### src/rtl/jtpopeye_uart_pkg.sv
// Shared register indices, status/control bit positions and TX FSM encoding
// for the jtpopeye UART CPU bridge.
package jtpopeye_uart_pkg;

  localparam int BYTE_W = 8;

  localparam logic [1:0] REG_STATUS = 2'd0;
  localparam logic [1:0] REG_RXCNT  = 2'd1;
  localparam logic [1:0] REG_DATA   = 2'd2;
  localparam logic [1:0] REG_CTRL   = 2'd3;

  localparam int ST_RX_AVAIL = 0;
  localparam int ST_TX_FULL  = 1;
  localparam int ST_TX_EMPTY = 2;
  localparam int ST_RX_OVF   = 3;
  localparam int ST_RX_ERR   = 4;
  localparam int ST_TX_OVF   = 5;

  localparam int CTRL_IEN_RX  = 0;
  localparam int CTRL_IEN_TXE = 1;
  localparam int CTRL_IEN_ERR = 2;
  localparam int CTRL_CLR     = 7;

  typedef enum logic [1:0] {
    TX_IDLE      = 2'd0,
    TX_LOAD      = 2'd1,
    TX_WAIT_BUSY = 2'd2,
    TX_WAIT_DONE = 2'd3
  } tx_state_t;

  typedef struct packed {
    logic tx_ovf;
    logic rx_err;
    logic rx_ovf;
  } flags_t;

  function automatic logic [BYTE_W-1:0] make_status(input flags_t f, input logic tx_empty,
                                                    input logic tx_full, input logic rx_avail);
    logic [BYTE_W-1:0] s;
    s              = '0;
    s[ST_RX_AVAIL] = rx_avail;
    s[ST_TX_FULL]  = tx_full;
    s[ST_TX_EMPTY] = tx_empty;
    s[ST_RX_OVF]   = f.rx_ovf;
    s[ST_RX_ERR]   = f.rx_err;
    s[ST_TX_OVF]   = f.tx_ovf;
    return s;
  endfunction

endpackage

### src/rtl/jtpopeye_uart_bus_if.sv
// CPU-side register bus of the UART bridge: select, strobes, address, data, interrupt.
interface jtpopeye_uart_bus_if;
  import jtpopeye_uart_pkg::*;

  logic              cs;
  logic [1:0]        addr;
  logic              rd_n;
  logic              wr_n;
  logic [BYTE_W-1:0] din;
  logic [BYTE_W-1:0] dout;
  logic              irq_n;

  modport master (output cs, addr, rd_n, wr_n, din, input dout, irq_n);
  modport slave  (input cs, addr, rd_n, wr_n, din, output dout, irq_n);
endinterface

### src/rtl/jtpopeye_uart_fifo.sv
// Synchronous FIFO of 2**AW entries; push into a full FIFO is accepted only when a pop
// happens in the same cen cycle, and a pop of an empty FIFO is ignored.
module jtpopeye_uart_fifo
  import jtpopeye_uart_pkg::*;
#(
  parameter int AW     = 4,
  parameter int DATA_W = BYTE_W
) (
  input  logic              clk,
  input  logic              rst_n,
  input  logic              cen,
  input  logic              push,
  input  logic              pop,
  input  logic [DATA_W-1:0] din,
  output logic [DATA_W-1:0] dout,
  output logic              full,
  output logic              empty,
  output logic [AW:0]       count
);

  localparam int          DEPTH    = 1 << AW;
  localparam logic [AW:0] FULL_CNT = DEPTH[AW:0];

  logic [DATA_W-1:0] mem [DEPTH];
  logic [AW-1:0]     wr_ptr;
  logic [AW-1:0]     rd_ptr;
  logic              do_push;
  logic              do_pop;

  assign empty   = (count == '0);
  assign full    = (count == FULL_CNT);
  assign do_pop  = cen & pop & ~empty;
  assign do_push = cen & push & (~full | do_pop);
  assign dout    = empty ? '0 : mem[rd_ptr];

  always_ff @(posedge clk or negedge rst_n) begin
    if (!rst_n) begin
      wr_ptr <= '0;
      rd_ptr <= '0;
      count  <= '0;
    end else begin
      if (do_push) wr_ptr <= wr_ptr + 1'b1;
      if (do_pop)  rd_ptr <= rd_ptr + 1'b1;
      if (do_push && !do_pop)      count <= count + 1'b1;
      else if (do_pop && !do_push) count <= count - 1'b1;
    end
  end

  // Storage carries no reset: emptiness is defined by the pointers and count alone.
  always_ff @(posedge clk) begin
    if (do_push) mem[wr_ptr] <= din;
  end

endmodule

### src/rtl/jtpopeye_uart_bus.sv
// CPU register bridge between a Z80-style I/O port and jtframe_uart, with RX/TX FIFOs.
// Optional interrupt logic is enabled by defining JTPOPEYE_UART_IRQ_EN.
module jtpopeye_uart_bus
  import jtpopeye_uart_pkg::*;
#(
  parameter int RXAW = 4,
  parameter int TXAW = 4
) (
  input  logic              clk,
  input  logic              rst_n,
  input  logic              cen,
  jtpopeye_uart_bus_if.slave bus,
  input  logic [BYTE_W-1:0] rx_data,
  input  logic              rx_done,
  input  logic              rx_error,
  output logic [BYTE_W-1:0] tx_data,
  output logic              tx_wr,
  input  logic              tx_busy
);

  logic              rd_act, wr_act;
  logic              rd_l, wr_l;
  logic              rd_start, rd_end, wr_start;
  logic              rd_pop_arm;

  logic              rx_pop, rx_full, rx_empty;
  logic [RXAW:0]     rx_count;
  logic [BYTE_W-1:0] rx_head;

  logic              tx_push, tx_pop, tx_full, tx_fifo_empty;
  logic [TXAW:0]     tx_count_unused;
  logic [BYTE_W-1:0] tx_head;
  logic [BYTE_W-1:0] tx_last;

  tx_state_t         state, state_nx;
  flags_t            flags;
  logic              ctrl_wr, flag_clr;
  logic              rx_ovf_set, rx_err_set, tx_ovf_set;
  logic              tx_empty_st;
  logic [2:0]        ctrl;

  // Strobe edge detection: each access acts once on its first and last sampled cycle.
  assign rd_act   = bus.cs & ~bus.rd_n;
  assign wr_act   = bus.cs & ~bus.wr_n;
  assign rd_start = cen & rd_act & ~rd_l;
  assign rd_end   = cen & ~rd_act & rd_l;
  assign wr_start = cen & wr_act & ~wr_l;

  always_ff @(posedge clk or negedge rst_n) begin
    if (!rst_n) begin
      rd_l       <= 1'b0;
      wr_l       <= 1'b0;
      rd_pop_arm <= 1'b0;
    end else if (cen) begin
      rd_l <= rd_act;
      wr_l <= wr_act;
      if (rd_start)    rd_pop_arm <= (bus.addr == REG_DATA) & ~rx_empty;
      else if (rd_end) rd_pop_arm <= 1'b0;
    end
  end

  assign rx_pop   = rd_end & rd_pop_arm;
  assign tx_push  = wr_start & (bus.addr == REG_DATA);
  assign ctrl_wr  = wr_start & (bus.addr == REG_CTRL);
  assign flag_clr = ctrl_wr & bus.din[CTRL_CLR];

  jtpopeye_uart_fifo #(.AW(RXAW), .DATA_W(BYTE_W)) u_rx_fifo (
    .clk   (clk),
    .rst_n (rst_n),
    .cen   (cen),
    .push  (rx_done),
    .pop   (rx_pop),
    .din   (rx_data),
    .dout  (rx_head),
    .full  (rx_full),
    .empty (rx_empty),
    .count (rx_count)
  );

  jtpopeye_uart_fifo #(.AW(TXAW), .DATA_W(BYTE_W)) u_tx_fifo (
    .clk   (clk),
    .rst_n (rst_n),
    .cen   (cen),
    .push  (tx_push),
    .pop   (tx_pop),
    .din   (bus.din),
    .dout  (tx_head),
    .full  (tx_full),
    .empty (tx_fifo_empty),
    .count (tx_count_unused)
  );

  // A drop only happens when the full FIFO is not also being drained this cycle.
  assign rx_ovf_set = cen & rx_done & rx_full & ~rx_pop;
  assign rx_err_set = cen & rx_error;
  assign tx_ovf_set = tx_push & tx_full & ~tx_pop;

  always_ff @(posedge clk or negedge rst_n) begin
    if (!rst_n) begin
      flags <= '0;
    end else if (cen) begin
      flags.rx_ovf <= rx_ovf_set | (flags.rx_ovf & ~flag_clr);
      flags.rx_err <= rx_err_set | (flags.rx_err & ~flag_clr);
      flags.tx_ovf <= tx_ovf_set | (flags.tx_ovf & ~flag_clr);
    end
  end

  always_ff @(posedge clk or negedge rst_n) begin
    if (!rst_n) begin
      state   <= TX_IDLE;
      tx_last <= '0;
    end else if (cen) begin
      state <= state_nx;
      if (state == TX_LOAD) tx_last <= tx_head;
    end
  end

  always_comb begin
    state_nx = state;
    tx_wr    = 1'b0;
    tx_data  = tx_last;
    tx_pop   = 1'b0;
    unique case (state)
      TX_IDLE:      if (!tx_fifo_empty && !tx_busy) state_nx = TX_LOAD;
      TX_LOAD: begin
        tx_wr    = 1'b1;
        tx_data  = tx_head;
        tx_pop   = cen;
        state_nx = TX_WAIT_BUSY;
      end
      TX_WAIT_BUSY: if (tx_busy)  state_nx = TX_WAIT_DONE;
      TX_WAIT_DONE: if (!tx_busy) state_nx = TX_IDLE;
      default:      state_nx = TX_IDLE;
    endcase
  end

  assign tx_empty_st = tx_fifo_empty & (state == TX_IDLE);

`ifdef JTPOPEYE_UART_IRQ_EN
  logic irq_r;
  logic unused_din;

  assign unused_din = ^bus.din[6:3];

  always_ff @(posedge clk or negedge rst_n) begin
    if (!rst_n) begin
      ctrl  <= '0;
      irq_r <= 1'b1;
    end else if (cen) begin
      if (ctrl_wr) ctrl <= bus.din[2:0];
      irq_r <= ~((~rx_empty & ctrl[CTRL_IEN_RX]) |
                 (tx_empty_st & ctrl[CTRL_IEN_TXE]) |
                 ((flags.rx_ovf | flags.rx_err | flags.tx_ovf) & ctrl[CTRL_IEN_ERR]));
    end
  end

  assign bus.irq_n = irq_r;
`else
  logic unused_din;

  assign unused_din = ^bus.din[6:0];
  assign ctrl       = '0;
  assign bus.irq_n  = 1'b1;
`endif

  always_comb begin
    bus.dout = '0;
    unique case (bus.addr)
      REG_STATUS: bus.dout = make_status(flags, tx_empty_st, tx_full, ~rx_empty);
      REG_RXCNT:  bus.dout = BYTE_W'(rx_count);
      REG_DATA:   bus.dout = rx_head;
      REG_CTRL:   bus.dout = {5'b0, ctrl};
      default:    bus.dout = '0;
    endcase
  end

endmodule

### src/flat_wrapper.sv
// flat-port wrapper written by rule: the top's interface ports become plain ports
module jtpopeye_uart_bus_flat import jtpopeye_uart_pkg::*;
#(
  parameter int RXAW = 4,
  parameter int TXAW = 4
)
  (clk, rst_n, cen, rx_data, rx_done, rx_error, tx_data, tx_wr, tx_busy, bus_cs, bus_addr, bus_rd_n, bus_wr_n, bus_din, bus_dout, bus_irq_n);
  jtpopeye_uart_bus_if bus_i ();
  input  logic clk;
  input  logic rst_n;
  input  logic cen;
  input  logic [BYTE_W-1:0] rx_data;
  input  logic rx_done;
  input  logic rx_error;
  output logic [BYTE_W-1:0] tx_data;
  output logic tx_wr;
  input  logic tx_busy;
  input wire logic [$bits(bus_i.cs)-1:0] bus_cs;
  input wire logic [$bits(bus_i.addr)-1:0] bus_addr;
  input wire logic [$bits(bus_i.rd_n)-1:0] bus_rd_n;
  input wire logic [$bits(bus_i.wr_n)-1:0] bus_wr_n;
  input wire logic [$bits(bus_i.din)-1:0] bus_din;
  output wire logic [$bits(bus_i.dout)-1:0] bus_dout;
  output wire logic [$bits(bus_i.irq_n)-1:0] bus_irq_n;
  assign bus_i.cs = bus_cs;
  assign bus_i.addr = bus_addr;
  assign bus_i.rd_n = bus_rd_n;
  assign bus_i.wr_n = bus_wr_n;
  assign bus_i.din = bus_din;
  assign bus_dout = bus_i.dout;
  assign bus_irq_n = bus_i.irq_n;
  jtpopeye_uart_bus #(.RXAW(RXAW), .TXAW(TXAW)) u_core (.clk(clk), .rst_n(rst_n), .cen(cen), .bus(bus_i), .rx_data(rx_data), .rx_done(rx_done), .rx_error(rx_error), .tx_data(tx_data), .tx_wr(tx_wr), .tx_busy(tx_busy));
endmodule
### config.mk
export PLATFORM = ihp-sg13g2
export DESIGN_NAME = jtpopeye_uart_bus_flat
export DESIGN_NICKNAME = d
export VERILOG_FILES = /design/src/rtl/jtpopeye_uart_pkg.sv /design/src/rtl/jtpopeye_uart_bus_if.sv /design/src/rtl/jtpopeye_uart_fifo.sv /design/src/rtl/jtpopeye_uart_bus.sv /design/src/flat_wrapper.sv
export SDC_FILE = /design/constraint.sdc
export NUM_CORES = 1
export LEC_CHECK = 0
export BUFFER_PORTS_ARGS = -buffer_cell sg13g2_buf_2
export CAP_MARGIN = 20
export CORE_AREA = 20 20 311 227
export DETAILED_ROUTE_END_ITERATION = 6
export DIE_AREA = 0 0 331 247
export PLACE_DENSITY = 0.75
export SLEW_MARGIN = 20
export SYNTH_ARGS = -nofsm -noshare
export SYNTH_HDL_FRONTEND = slang
export SYNTH_HIERARCHICAL = 1
export SYNTH_SLANG_ARGS = --single-unit
export TNS_END_PERCENT = 5
### constraint.sdc
create_clock -name clk -period 1.8 [get_ports clk]
set_input_delay 0.45 -clock clk [delete_from_list [all_inputs] [get_ports clk]]
set_output_delay 0.45 -clock clk [all_outputs]
set_load 0.1 [all_outputs]
# [After elaboration in Yosys (flattened, before gate mapping)]
# Memory sizes are Yosys's and may differ from the RTL's.
# Cells that the tools add are included.
[totals] in_bits=27 mem_bits_rw=256 ff_bits=42 mem_count=2
[op_classes] n_reduce_logical=20 eq_ne=11 n_bitwise=47 n_mux=20 n_addsub=8
[memory_table] memory="u_core.u_rx_fifo.mem" depth=16 word_bits=8 read_ports=1 rd_ports_with_merged_regs=0 write_ports=1 line="jtpopeye_uart_fifo.sv:24" text="logic [DATA_W-1:0] mem [DEPTH];"
[memory_table] memory="u_core.u_tx_fifo.mem" depth=16 word_bits=8 read_ports=1 rd_ports_with_merged_regs=0 write_ports=1 line="jtpopeye_uart_fifo.sv:24"
[ops] cell="$pmux W8 S4" count=1
[ops] cell="$and A1 B1 Y1" count=30
[ops] cell="$mux W8" count=3
[ops] cell="$mux W5" count=4
[ops] cell="$add A4 B1 Y4 const B" count=4
[ops] cell="$not A1 Y1" count=12
[ops] cell="$add A5 B1 Y5 const B" count=2
[ops] cell="$eq A5 B5 Y1 const B" count=2
[ops] cell="$logic_not A5 Y1" count=2
[ops] cell="$sub A5 B1 Y5 const B" count=2
[ops] cell="$eq A2 B2 Y1 const B" count=4
[ops] cell="$mux W1" count=8
[ops] cell="$pmux W2 S4" count=1
[ops] cell="$logic_not A1 Y1" count=6
[ops] cell="$mux W2" count=3
[ops] cell="$reduce_bool A2 Y1" count=3
[ops] cell="$logic_and A1 B1 Y1" count=5
[ops] cell="$or A1 B1 Y1" count=5
[ops] cell="$eq A2 B1 Y1 const B" count=2
[ops] cell="$logic_not A2 Y1" count=2
[ops] cell="$ne A2 B2 Y1 const B" count=2
[ops] cell="$reduce_and A4 Y1" count=1
[ops] cell="$ne A2 B1 Y1 const B" count=1
[ops] cell="$reduce_and A2 Y1" count=1

# [Longest topological paths before layout]
[logic_depth] ltp_word=14 mapped_depth=13 depth_no_buf=9

# [By module]
# Netlist, hierarchy kept.
[modules_own_cells] module="jtpopeye_uart_fifo" cells_per_inst=442 n_inst=2 area_per_inst_um2=12347.0
[modules_own_cells] module="jtpopeye_uart_bus" cells_per_inst=105 n_inst=1 area_per_inst_um2=1778.1

# [Worst setup path before layout]
# No wires, ideal clock.
[synth_path] path_type="register -> output" from="register u_core.u_rx_fifo.rd_ptr[0]" to="output bus_dout[3]" arrival_ns=1.803 required_ns=1.350 setup_slack_ns=-0.453 stages_incl_launch_ff=8 path_cell_list="dfrbpq_1 -> buf_2 -> buf_2 -> mux4_1 -> mux4_1 -> nor2b_1 -> a21oi_1 -> o21ai_1"
[synth_via] elab_chain_cells=3
[synth_rtl] element="start: declaration" line="jtpopeye_uart_fifo.sv:26" text="logic [AW-1:0] rd_ptr;"
[synth_rtl] element="start signal: assignment" line="jtpopeye_uart_fifo.sv:43" text="if (do_pop) rd_ptr <= rd_ptr + 1'b1;"
[synth_rtl] element="$mem_v2 Z16 W8"
[synth_rtl] element="$mux W8" line="jtpopeye_uart_fifo.sv:34" text="assign dout = empty ? '0 : mem[rd_ptr];"
[synth_rtl] element="via u_core.rx_head[3]" line="jtpopeye_uart_bus.sv:28" text="logic [BYTE_W-1:0] rx_head;"
[synth_rtl] element="$pmux W8 S4" line="jtpopeye_uart_bus.sv:168" text="unique case (bus.addr)"
[synth_rtl] element="end: declaration" line="flat_wrapper.sv:23" text="output wire logic [$bits(bus_i.dout)-1:0] bus_dout;"
# The timed path passes the listed nets, and every way through them passes these cells.

# [Worst setup path in the final report]
[layout_path] from="register u_core.u_rx_fifo.rd_ptr[0]" to="output bus_dout[4]"
# Same word-level chain as after synthesis.

==> summary.md <==
| Metric | Value |
|---|---|
| Num CTS Buffers | 47 |
| Number of global-route vias before repair | roughly 9500 |
| RSZ-0062 raised after global routing | yes |
| Post-synthesis sequential area ratio | a little under three fifths |
| CTS tree | done |
| Area of the multi-input gates | approximately 10000 sq um |
| I/O Buffers | 43 |
| H-tree Lvls | 3 |
| Max-fanout violation count | 0 |
| Grt total ovfl | 0 |
| DRT Pass-1 Iters | 4 |
| VDD IR max | ~6.4 mV |
| Vias/cell | 5.913 |
| Setup ws final | -0.2443 ns |
| Total Power | roughly 0.024 W |
| Max-slew violations | 0 |
| CP arrival | 1.59 ns |
| Final GP Congestion | 0.4591 |
| Mean post-synth cell area | ~27 sq um |
| Rel. slew slack | 86.05% |
| Synth Register Bits | approximately 300 |
| Worst setup path class | reg2out |
| Clock transition at path regs | approximately 0.02 ns |
| Nets | roughly 1400 |
| Endpoints failing setup | 16 |
| Post-DP HPWL | around 35 mm |
| WP data required | approximately 1.4 ns |
| Final ANT Viol Nets | 0 |
| Ant diodes | 0 |
| Worst Hold Class | reg2reg |
| DR iter-0 viols | between 200 and 300 |
| Max Cap Viol | 0 |
| WL/cell | 32.31 um |
| Share of post-route cells with drive strength above 1 | 16.21% |
| Yosys warning total | 6 |
| Root Driver | buf_16 |
| P per Cell Area | between 700 and 800 nW/um^2 |
| Fmax | a little under 500 MHz |
| Die footprint | around 82000 sq um |
| Tcrit/Tclk final | 113.6% |
| CTS Sinks | 298 |
| Setup crit end kind | output port |
| Failing checks | negative setup slack |
| Max Buffers Root-to-Sink | 3 |
| P&R area growth vs syn | 22.36% |
| CP Launch Type | register |
| Effective utilization at floorplan | ~45% |
| Initial antenna violation count | 0 |
| Post-layout min period | slightly above 2 ns |
| Mapped Area | between 20000 and 30000 sq um |
| Synth Instances | 989 |
| Layout fillers | 2904 |
| Slew @ Worst Pin | between 0.3 and 0.4 ns |
| Well Taps | 0 |
| Crit path max fanout | 7 |
| # DRC | 0 |
| Status | finished with violations |
| Die H | approximately 250 um |
| Worst-Skew Late Latency | about 0.26 ns |
| First-pass GRT wire length | around 70 mm |
| Post-synthesis cell type count | 36 |
| Total Wirelength | roughly 46 mm |
| Vias | about 8400 |
| Core Area | between 50000 and 60000 sq um |
| # rows | 54 |
| Die Width | around 330 um |
| Reg area | between 10000 and 15000 sq um |
| Pleak | 1956 nW |
| Hold Fails Final Rpt | 0 |
| Io pins | 45 |
| Dpl ws | -0.1511 ns |
| Clock Skews | around 0.0062 ns |
| Total track usage | approximately 7.3% |
| Largest net degree at the start of global routing | 9 |
==> sequential cells by signal, indices dropped and copies added, names as in the netlist, 5 cells and up <==
signal and count:
u_core/tx_last 8, u_core/u_tx_fifo/mem 128, u_core/u_tx_fifo/count 5, u_core/u_rx_fifo/count 5, u_core/u_rx_fifo/mem 128
==> metrics by stage <==
stage / instances / hold slack [ns] / setup TNS [ns] / area, sq um / util, %
floorplan: 1243 / 0.2602 / -1.960 / 28470 / -
global placement: 1365 / 0.2785 / -13.95 / 29850 / 50.36
detailed placement: 1365 / 0.2877 / -17.63 / 29850 / 50.36
CTS: 1415 / 0.3010 / -3.789 / 32320 / 54.52
global route: 1419 / 0.3209 / -4.812 / 32390 / 54.64
finish: 1419 / 0.2996 / -3.001 / 32390 / 54.64
==> power by group <==
| part | switching [W] | internal, W | total, W |
|---|---|---|---|
| logic | 0.00231 | 0.00377 | 0.00608 |
| clock network | 0.00198 | 0.00404 | 0.00602 |
| registers | 0.000616 | 0.0111 | 0.0118 |
==> per-layer routing <==
layer | wire (um) | part of all wire, % | up-vias | GRT usage [%]
Metal5 | 11 | 0.024 | - | 0
Metal4 | 77 | 0.17 | 4 | 0
Metal3 | 23150 | 50 | 39 | 13.78
Metal2 | 22620 | 49 | 3849 | 15.65
Metal1 | - | - | 4499 | -
==> area by class of cell <==
type	count	share of cell area, %
flip-flops and latches	298	45.09
inverters	12	0.2185
repair buffers	230	9.988
multi-input cells	572	31.95
tie cells	257	5.758
clock buffers	50	7.002
==> synth_stat cells, drive strengths merged <==
master,count,area share [%]
buf,104,5.7
a221oi,2,0.11
tiehi,3,0.082
and3,2,0.096
xor2,8,0.44
or2,2,0.069
a21o,5,0.24
o21ai,18,0.62
mux4,80,12
inv,12,0.27
nor4,6,0.33
or4,2,0.12
dfrbpq,298,55
nand3,13,0.45
nor2,9,0.25
a22oi,1,0.041
nand3b,5,0.24
and4,2,0.11
nand4,1,0.041
nor3,14,0.70
a21oi,13,0.45
and2,12,0.41
xnor2,18,0.99
nand2b,7,0.26
mux2,277,19
nand2,47,1.4
nor2b,28,0.97
==> worst max-delay path: stages, from the launching register on <==
cell	delay (ns)
dfrbpq_2	0.24
buf_8	0.13
mux4_1	0.23
mux4_1	0.25
nor2b_1	0.11
a21oi_1	0.11
o21ai_1	0.07
buf_2	0.10
buf_16	0.09
==> what timing repair did <==
item,CTS,global route
hold buffers,0,0
setup buffers,0,4
pin swaps,3,2
endpoints found under the hold margin,0,0
endpoints found under the setup margin,16,16
resized for setup,31,6
==> path summary, 6_finish.rpt <==
check,start,endpoint,slack [ns],cells after the start
max in group asynchronous,rst_n,u_core/u_tx_fifo/count[1],0.92,3
worst min register to register,u_core/rd_l,u_core/rd_pop_arm,0.30,1
min in group asynchronous,rst_n,u_core/tx_last[0],0.46,1
worst min-delay path,u_core/rd_l,u_core/rd_pop_arm,0.30,1
worst max register to register,u_core/u_rx_fifo/count[0],u_core/u_rx_fifo/mem[7][0],0.21,8
worst max-delay path,u_core/u_rx_fifo/rd_ptr[0],bus_dout[4],-0.24,8
==> placed cells by master, fill, tap and decap left out, types with 9 or more instances in the layout <==
cell	instances
dfrbpq_1	295
mux2_1	267
tiehi	257
buf_1	99
mux4_1	80
buf_16	72
buf_2	55
nand2_1	42
buf_4	28
buf_8	26
nor2b_1	18
o21ai_1	18
xnor2_1	18
nand3_1	13
and2_1	11
inv_1	11
mux2_2	10
nor2b_2	10
a21oi_1	9
==> cells by family after synthesis <==
logic type	Yosys count	share of synthesized area [%]
muxes	357	30.51
buffers and inverters	116	5.977
other	3	0.08225
xor gates and xnor gates	26	1.426
AOI/OAI and AO/OA	39	1.453
DFF	298	55.15
and+or+nand+nor	150	5.401
No activity file was read; power rests on OpenSTA's default activity.
